[src/rtl/bus_pkg.sv]
// Shared types and constants for the memory bus arbiter.
//   state_e            : arbiter FSM states
//   MASTER_1/MASTER_2  : master identifiers (used for owner / last_grant)
//   *_DEF              : default geometry and watchdog limit
package bus_pkg;

    typedef enum logic [1:0] {
        IDLE = 2'd0,
        ADDR = 2'd1,
        DATA = 2'd2
    } state_e;

    localparam logic MASTER_1 = 1'b0;
    localparam logic MASTER_2 = 1'b1;

    localparam int unsigned ADDR_W_DEF  = 16;
    localparam int unsigned DATA_W_DEF  = 32;
    localparam int unsigned TIMEOUT_DEF = 255;

endpackage

[src/rtl/rr_arbiter2.sv]
// Two-input round-robin grant (combinational).
//   valid_1_i, valid_2_i : request lines of master_1 / master_2
//   last_grant_i         : master id that won the previous arbitration
//   grant_c_o[1:0]       : one-hot grant, bit0 = master_1, bit1 = master_2
module rr_arbiter2
    import bus_pkg::*;
(
    input  logic       valid_1_i,
    input  logic       valid_2_i,
    input  logic       last_grant_i,
    output logic [1:0] grant_c_o
);

    // On contention the master that did not win last time is served.
    always_comb begin
        grant_c_o = 2'b00;
        if (valid_1_i && valid_2_i) begin
            grant_c_o = (last_grant_i == MASTER_1) ? 2'b10 : 2'b01;
        end else if (valid_1_i) begin
            grant_c_o = 2'b01;
        end else if (valid_2_i) begin
            grant_c_o = 2'b10;
        end
    end

endmodule

[src/rtl/mem_bus_arbiter.sv]
// Shares one memory slave port between CPU instruction fetch (master_1)
// and CPU data access (master_2). Round-robin, one transaction in flight,
// watchdog error response when the memory does not answer within TIMEOUT.
//   clk, rst (sync, active-high)
//   master_{1,2}_req_* : request handshake + address/write/wdata/wstrb
//   master_{1,2}_resp_*: one-cycle response pulse with err flag and rdata
//   slave_req_* / slave_resp_* : memory side, fields latched at grant
//   busy               : arbiter is not IDLE
module mem_bus_arbiter
    import bus_pkg::*;
#(
    parameter int unsigned ADDR_W  = ADDR_W_DEF,
    parameter int unsigned DATA_W  = DATA_W_DEF,
    parameter int unsigned TIMEOUT = TIMEOUT_DEF
) (
    input  logic                clk,
    input  logic                rst,

    input  logic                master_1_req_valid,
    output logic                master_1_req_ready,
    input  logic [ADDR_W-1:0]   master_1_addr,
    input  logic                master_1_write,
    input  logic [DATA_W-1:0]   master_1_wdata,
    input  logic [DATA_W/8-1:0] master_1_wstrb,
    output logic                master_1_resp_valid,
    output logic                master_1_resp_err,
    output logic [DATA_W-1:0]   master_1_rdata,

    input  logic                master_2_req_valid,
    output logic                master_2_req_ready,
    input  logic [ADDR_W-1:0]   master_2_addr,
    input  logic                master_2_write,
    input  logic [DATA_W-1:0]   master_2_wdata,
    input  logic [DATA_W/8-1:0] master_2_wstrb,
    output logic                master_2_resp_valid,
    output logic                master_2_resp_err,
    output logic [DATA_W-1:0]   master_2_rdata,

    output logic                slave_req_valid,
    input  logic                slave_req_ready,
    output logic [ADDR_W-1:0]   slave_addr,
    output logic                slave_write,
    output logic [DATA_W-1:0]   slave_wdata,
    output logic [DATA_W/8-1:0] slave_wstrb,
    input  logic                slave_resp_valid,
    input  logic [DATA_W-1:0]   slave_rdata,

    output logic                busy
);

    localparam int unsigned STRB_W = DATA_W / 8;
    localparam int unsigned TMR_W  = $clog2(TIMEOUT + 1);
    localparam logic [TMR_W-1:0] TMR_LAST = TMR_W'(TIMEOUT - 1);
    localparam logic [TMR_W-1:0] TMR_MAX  = TMR_W'(TIMEOUT);

    state_e              state_q, state_d;
    logic                owner_q, owner_d;
    logic                last_q, last_d;
    logic [TMR_W-1:0]    timer_q, timer_d;
    logic [ADDR_W-1:0]   addr_q, addr_d;
    logic                write_q, write_d;
    logic [DATA_W-1:0]   wdata_q, wdata_d;
    logic [STRB_W-1:0]   wstrb_q, wstrb_d;

    logic                m1_valid_q, m1_valid_d;
    logic                m1_err_q, m1_err_d;
    logic [DATA_W-1:0]   m1_rdata_q, m1_rdata_d;
    logic                m2_valid_q, m2_valid_d;
    logic                m2_err_q, m2_err_d;
    logic [DATA_W-1:0]   m2_rdata_q, m2_rdata_d;

    logic [1:0]          grant_c;
    logic [TMR_W-1:0]    timer_inc_c;
    logic                timeout_c;
    logic                fire_c;
    logic                fire_err_c;
    logic [DATA_W-1:0]   fire_data_c;

    rr_arbiter2 u_rr (
        .valid_1_i    (master_1_req_valid),
        .valid_2_i    (master_2_req_valid),
        .last_grant_i (last_q),
        .grant_c_o    (grant_c)
    );

    // Saturating watchdog so the counter can never wrap back into range.
    assign timer_inc_c = (timer_q == TMR_MAX) ? timer_q : timer_q + TMR_W'(1);
    assign timeout_c   = (timer_q == TMR_LAST);

    // Next-state, latch and response logic.
    always_comb begin
        state_d     = state_q;
        owner_d     = owner_q;
        last_d      = last_q;
        timer_d     = timer_q;
        addr_d      = addr_q;
        write_d     = write_q;
        wdata_d     = wdata_q;
        wstrb_d     = wstrb_q;
        m1_valid_d  = 1'b0;
        m1_err_d    = 1'b0;
        m1_rdata_d  = m1_rdata_q;
        m2_valid_d  = 1'b0;
        m2_err_d    = 1'b0;
        m2_rdata_d  = m2_rdata_q;
        fire_c      = 1'b0;
        fire_err_c  = 1'b0;
        fire_data_c = '0;

        case (state_q)
            IDLE: begin
                if (grant_c[0]) begin
                    owner_d = MASTER_1;
                    last_d  = MASTER_1;
                    addr_d  = master_1_addr;
                    write_d = master_1_write;
                    wdata_d = master_1_wdata;
                    wstrb_d = master_1_wstrb;
                    timer_d = '0;
                    state_d = ADDR;
                end else if (grant_c[1]) begin
                    owner_d = MASTER_2;
                    last_d  = MASTER_2;
                    addr_d  = master_2_addr;
                    write_d = master_2_write;
                    wdata_d = master_2_wdata;
                    wstrb_d = master_2_wstrb;
                    timer_d = '0;
                    state_d = ADDR;
                end
            end
            ADDR: begin
                timer_d = timer_inc_c;
                if (slave_req_ready) begin
                    state_d = DATA;
                end else if (timeout_c) begin
                    fire_c     = 1'b1;
                    fire_err_c = 1'b1;
                end
            end
            DATA: begin
                timer_d = timer_inc_c;
                // A response on the timeout cycle takes priority over the error.
                if (slave_resp_valid) begin
                    fire_c      = 1'b1;
                    fire_data_c = slave_rdata;
                end else if (timeout_c) begin
                    fire_c     = 1'b1;
                    fire_err_c = 1'b1;
                end
            end
            default: state_d = IDLE;
        endcase

        if (fire_c) begin
            state_d = IDLE;
            if (owner_q == MASTER_1) begin
                m1_valid_d = 1'b1;
                m1_err_d   = fire_err_c;
                m1_rdata_d = fire_data_c;
            end else begin
                m2_valid_d = 1'b1;
                m2_err_d   = fire_err_c;
                m2_rdata_d = fire_data_c;
            end
        end
    end

    // State and datapath registers.
    always_ff @(posedge clk) begin
        if (rst) begin
            state_q    <= IDLE;
            owner_q    <= MASTER_1;
            last_q     <= MASTER_2;
            timer_q    <= '0;
            addr_q     <= '0;
            write_q    <= 1'b0;
            wdata_q    <= '0;
            wstrb_q    <= '0;
            m1_valid_q <= 1'b0;
            m1_err_q   <= 1'b0;
            m1_rdata_q <= '0;
            m2_valid_q <= 1'b0;
            m2_err_q   <= 1'b0;
            m2_rdata_q <= '0;
        end else begin
            state_q    <= state_d;
            owner_q    <= owner_d;
            last_q     <= last_d;
            timer_q    <= timer_d;
            addr_q     <= addr_d;
            write_q    <= write_d;
            wdata_q    <= wdata_d;
            wstrb_q    <= wstrb_d;
            m1_valid_q <= m1_valid_d;
            m1_err_q   <= m1_err_d;
            m1_rdata_q <= m1_rdata_d;
            m2_valid_q <= m2_valid_d;
            m2_err_q   <= m2_err_d;
            m2_rdata_q <= m2_rdata_d;
        end
    end

    // Grant is visible in the same IDLE cycle it is decided.
    assign master_1_req_ready  = (state_q == IDLE) && grant_c[0];
    assign master_2_req_ready  = (state_q == IDLE) && grant_c[1];

    assign master_1_resp_valid = m1_valid_q;
    assign master_1_resp_err   = m1_err_q;
    assign master_1_rdata      = m1_rdata_q;
    assign master_2_resp_valid = m2_valid_q;
    assign master_2_resp_err   = m2_err_q;
    assign master_2_rdata      = m2_rdata_q;

    assign slave_req_valid     = (state_q == ADDR);
    assign slave_addr          = addr_q;
    assign slave_write         = write_q;
    assign slave_wdata         = wdata_q;
    assign slave_wstrb         = wstrb_q;

    assign busy                = (state_q != IDLE);

endmodule

[config.mk]
export PLATFORM = asap7
export DESIGN_NAME = mem_bus_arbiter
export DESIGN_NICKNAME = d
export VERILOG_FILES = /design/src/rtl/bus_pkg.sv /design/src/rtl/rr_arbiter2.sv /design/src/rtl/mem_bus_arbiter.sv
export SDC_FILE = /design/constraint.sdc
export NUM_CORES = 1
export LEC_CHECK = 0
export BUFFER_PORTS_ARGS = -buffer_cell BUFx2_ASAP7_75t_R
export CORE_ASPECT_RATIO = 1.1
export CORE_MARGIN = 1.5
export CORE_UTILIZATION = 30
export CORNER = BC
export DETAILED_ROUTE_END_ITERATION = 8
export GPL_ROUTABILITY_DRIVEN = 0
export GPL_TIMING_DRIVEN = 0
export PLACE_DENSITY = 0.61
export SYNTH_ARGS = -nofsm -noshare
export SYNTH_HDL_FRONTEND = slang
export SYNTH_HIERARCHICAL = 1
export SYNTH_MINIMUM_KEEP_SIZE = 0
export SYNTH_SLANG_ARGS = --single-unit
[constraint.sdc]
# times in ps, capacitances in fF
create_clock -name clk -period 540 [get_ports clk]
set_input_delay 135 -clock clk [delete_from_list [all_inputs] [get_ports clk]]
set_output_delay 135 -clock clk [all_outputs]
set_load 3 [all_outputs]
==> After elaboration in Yosys (flattened, before gate mapping) <==
Index checks and enable logic that the tools add are counted.
W data, S select, Z words.
{ "word_totals": {"regBits": 133, "inputBits": 144, "out_inout_bits": 125} }
{ "classes": {"bitwise_logic": 3, "muxes": 32, "add_sub_neg": 1, "eq_ne": 7, "n_reduce_logical": 17} }
{ "ops": {"columns": ["operator", "n"], "rows": [
  ["$mux W32", 4],
  ["$mux W16", 2],
  ["$mux W8", 3],
  ["$eq A8 B8 Y1 const B", 2],
  ["$pmux W8 S2", 1],
  ["$mux W2", 7],
  ["$mux W1", 10],
  ["$add A8 B1 Y8 const B", 1],
  ["$mux W4", 2],
  ["$pmux W2 S3", 1],
  ["$reduce_and A2 Y1", 3],
  ["$reduce_and A3 Y1", 2],
  ["$reduce_bool A2 Y1", 3],
  ["$reduce_or A2 Y1", 3],
  ["$reduce_or A3 Y1", 2],
  ["$pmux W1 S2", 2],
  ["$logic_and A1 B1 Y1", 3],
  ["$ne A3 B3 Y1 const B", 1],
  ["$not A1 Y1", 3],
  ["$eq A2 B1 Y1 const B", 1],
  ["$eq A2 B2 Y1 const B", 1],
  ["$logic_not A2 Y1", 1],
  ["$ne A2 B1 Y1 const B", 1],
  ["$ne A2 B2 Y1 const B", 1]
]} }

==> Longest topological paths before layout <==
{ "logic_depth": {"ltp_word": 6, "ltp_mapped": 8} }

==> Modules after synthesis <==
Netlist, hierarchy kept.
{ "modules_own_cells": {"columns": ["module", "area_each_um2", "n_inst", "cells_each"], "rows": [
  ["mem_bus_arbiter", 104.393, 1, 815],
  ["rr_arbiter2", 0.277, 1, 3]
]} }

==> Least setup slack after synthesis <==
Ideal clock, no wire load.
{ "synth_path": {"kind": "input to output", "startpoint": "input port master_2_req_valid", "endpoint": "output port master_1_req_ready", "required_ps": 405.0, "path_buffers": 2, "arrival_ps": 209.3, "path_stages": 5, "setup_slack_ps": 195.7, "cell_sequence": "INVx2 > OA21x2 > BUFx2 > AND3x1 > BUFx2"} }
{ "synth_via": {"elab_chain_len": 3} }
{ "synth_lines": {"columns": ["element", "line", "source"], "rows": [
  ["start: declaration", "mem_bus_arbiter.sv:29", "input logic master_2_req_valid,"],
  ["$logic_and A1 B1 Y1", "rr_arbiter2.sv:17", "if (valid_1_i && valid_2_i) begin"],
  ["$mux W2", "rr_arbiter2.sv:17", null],
  ["net grant_c[0]", "mem_bus_arbiter.sv:72", "logic [1:0] grant_c;"],
  ["$logic_and A1 B1 Y1", "mem_bus_arbiter.sv:205", "assign master_1_req_ready = (state_q == IDLE) && grant_c[0];"],
  ["end: declaration", "mem_bus_arbiter.sv:20", "output logic master_1_req_ready,"]
]} }
The timed path passes the listed nets, and every way through them passes these cells.

==> Worst setup path in the final report <==
Ends and elaborated chain as after synthesis.

==> parameters.txt <==
Parameter                              Value

Status
  Run status    finished, final reports clean

Clocking
  Clk sink count    133
  TritonCTS clock tree    done
  Num CTS Buffers    17
  Quantity of hold-fixing buffers added after cts    0
  Worst-skew pair later-pin latency    63 ps
  Buffer count from post-CTS setup fixing    0
  Max Root-Sink Buffers    2
  Root cell of the clock tree    BUFx4
  CTS H-tree depth    4
  Worst-path clk slew    14 ps
  Number of instances resized during post-cts repair    0

Setup path
  Cell at the slowest stage of the critical path    BUFx2
  Critical path data required time    405 ps
  Worst setup path category    input pin to output port
  Largest stage delay on the critical path    23 ps
  Worst EP arrival    248 ps
  Most numerous cell on the critical path    BUFx2
  Endpoint class of the critical path    output port
  Largest fanout on the critical path    9
  Type of element launching the critical path    input pin
  Crit-path cells    BUFx2 -> INVx2 -> OA21x2 -> BUFx2 -> AND3x1 -> BUFx2 -> BUFx2

Power and ir drop
  Static power due to leakage    0.0793 µW
  Worst vdd rail ir drop    2.54 mV
  PD cells    8500 mW/mm²
  Net Switching    359 µW
  Total power    1150 µW
  Combinational Power Share    0.226
  Share of power burned in registers    0.388
  Share of total power consumed by net switching    0.313
  P_int    788 µW
  Clock network fraction of design power    0.386

Drt
  Number of DRC violations after detailed routing    0
  First-pass iteration count of the detailed router    4
  Routed wire length    3.12 mm
  Post-route antenna net violation count    0
  Via count    8531
  Detailed Route Iter0 Violations    138
  Routed length per placed instance    2.47 µm
  Vias/cell    6.77

Layout
  Top library cells by usage in the layout, fill and taps aside    334 x BUFx2, 188 x INVx1, 133 x DFFHQNx1
  Area Growth Syn to Fin    28.9%
  Layout net count    1248
  Leading cell type in the layout, fill and taps excluded    BUFx2
  Fraction of final layout cells with drive strength greater than 1    0.423
  Number of diodes added for antenna fixing    0

Place
  Count of input and output buffers    267
  Final HPWL from detailed placement    2.45 mm

Synth
  Leading area contributor after synthesis    DFFHQNx1
  Cells taking the most area after synthesis    DFFHQNx1 37%, NOR3x1 10%, AOI211x1 9.5%
  Post-synth net total    962
  Synth warnings    33
  Top cell type's share of synthesized area    0.371
  Post-Synthesis Mean Instance Area    0.128 µm²
  Count of cell types in the netlist    35
  Netlist Area Pre-Place    105 µm²
  Flip-flop and latch count after synthesis    133
  Post-synthesis sequential area ratio    0.371
  Synth Instances    818

Die
  Overall die height    22.6 µm
  Std-Cell Rows    72
  Count of pins on the block boundary    269
  Horizontal extent of the die    20.8 µm
  Starting density of the core    0.303
  Standard cell core area    345 µm²
  Die ar.    470 µm²

Timing
  Max Slew Vio Count    0
  Count of final setup violators    0
  Final worst path period share    0.709
  Worst setup skew after layout    4.18 ps
  Worst-margin pin slew    70.7 ps
  Final-layout setup total negative slack    0 ps
  RSZ-0062 raised after global routing    no
  Final Hold Violating Endpoints    0
  Shortest clock period the worst path allows after layout    383 ps
  Peak clock frequency supported by timing    2610 MHz
  Remaining max-slew budget at the tightest pin    0.779

Global routing
  Overall global routing resource usage    0.0786
  Vias in the first global route    8293
  Gr ovfl total    0
  Wire length of the first global-routing pass    4.64 mm
  Maximum number of pins on one net before global-route repair    17

Worst hold path
  Worst min path class    flop to flop

Flow run
  Number of max-cap violations    0
## layer usage
metal | up-vias | routed length (µm) | track usage
M3 | 589 | 1300 | 0.139
M6 | 0 | 0 | 0
M2 | 4445 | 1190 | 0.167
M5 | 0 | 123 | 0.0244
M4 | 115 | 502 | 0.0576
M1 | 3382 | - | -
M7 | - | 0 | 0
## cells by family (layout without fill, tap and decap cells)
logic type	Yosys count	after routing	share of synthesized area
compound gates	257	257	0.304
xor+xnor	2	2	0.00306
buf+inv	264	563	0.137
flops	133	133	0.371
simple gates	162	162	0.185
## worst max-delay path: cells and delay by family
| family | cells | cell delay (ps) |
|---|---|---|
| compound gates | 1 | 15 |
| simple gates | 1 | 19 |
| buf+inv | 5 | 76 |
## synth_stat cells
cell / count
AND2x2: 5
AND3x1: 10
AND4x1: 1
AND4x2: 2
AND5x1: 2
AO211x2: 1
AO21x1: 48
AO21x2: 21
AO221x1: 1
AO31x2: 1
AO32x1: 64
AOI211x1: 57
AOI21x1: 1
BUFx12f: 3
BUFx2: 67
BUFx3: 5
DFFHQNx1: 133
INVx1: 188
INVx2: 1
NAND2x1: 58
NAND3x1: 1
NOR2x1: 4
NOR3x1: 66
OA211x2: 57
OA21x2: 4
OAI21x1: 2
OR2x2: 2
OR2x4: 1
OR3x1: 4
OR3x4: 1
OR4x1: 2
OR4x2: 1
OR5x1: 2
XNOR2x2: 1
XOR2x2: 1
## stage by stage
stage               cells  setup WS (ps)  utilization  cell area, µm²  hold slack (ps)
global route         1261            153        0.391             135             41.4
global placement     1229            159        0.372             128             40.2
CTS                  1261            158        0.391             135             40.8
detailed placement   1229            158        0.372             128             40.0
floorplan             818            196            -             105             38.4
finish               1261            157        0.391             135             40.2
## final cells by class
type / instances / area [µm²]
clock buffers: 20 / 4.48
repair buffers: 267 / 19.5
fillers: 1780 / 210
flip-flops and latches: 133 / 38.8
inverters: 189 / 8.28
well taps: 144 / 4.20
plain buffers: 75 / 6.11
clock inverters: 12 / 2.10
multi-input cells: 421 / 51.5
## state kept, by name (all words and copies together), names as in the netlist, 2 cells and up
name	flops
slave_wdata	32
slave_wstrb	4
master_1_rdata	32
state_q	2
slave_addr	16
timer_q	8
master_2_rdata	32
## power by group through the flow
stage                     Sequential [µW]  Clock (µW)  Combinational (µW)
after floorplan                       455           0                 177
after global placement                457           0                 261
after detailed placement              457           0                 261
after global routing                  447         461                 273
final                                 445         443                 259
after CTS                             446         449                 262
## worst paths after layout
kind,cells past startpoint,startpoint,slack [ps],endpoint
min,1,slave_wdata[17],40,slave_wdata[17]
max reg2reg,8,last_q,299,slave_wstrb[2]
min reg2reg,1,slave_wdata[17],40,slave_wdata[17]
max,7,master_2_req_valid,157,master_1_req_ready
(Power assumes the default switching activity.)
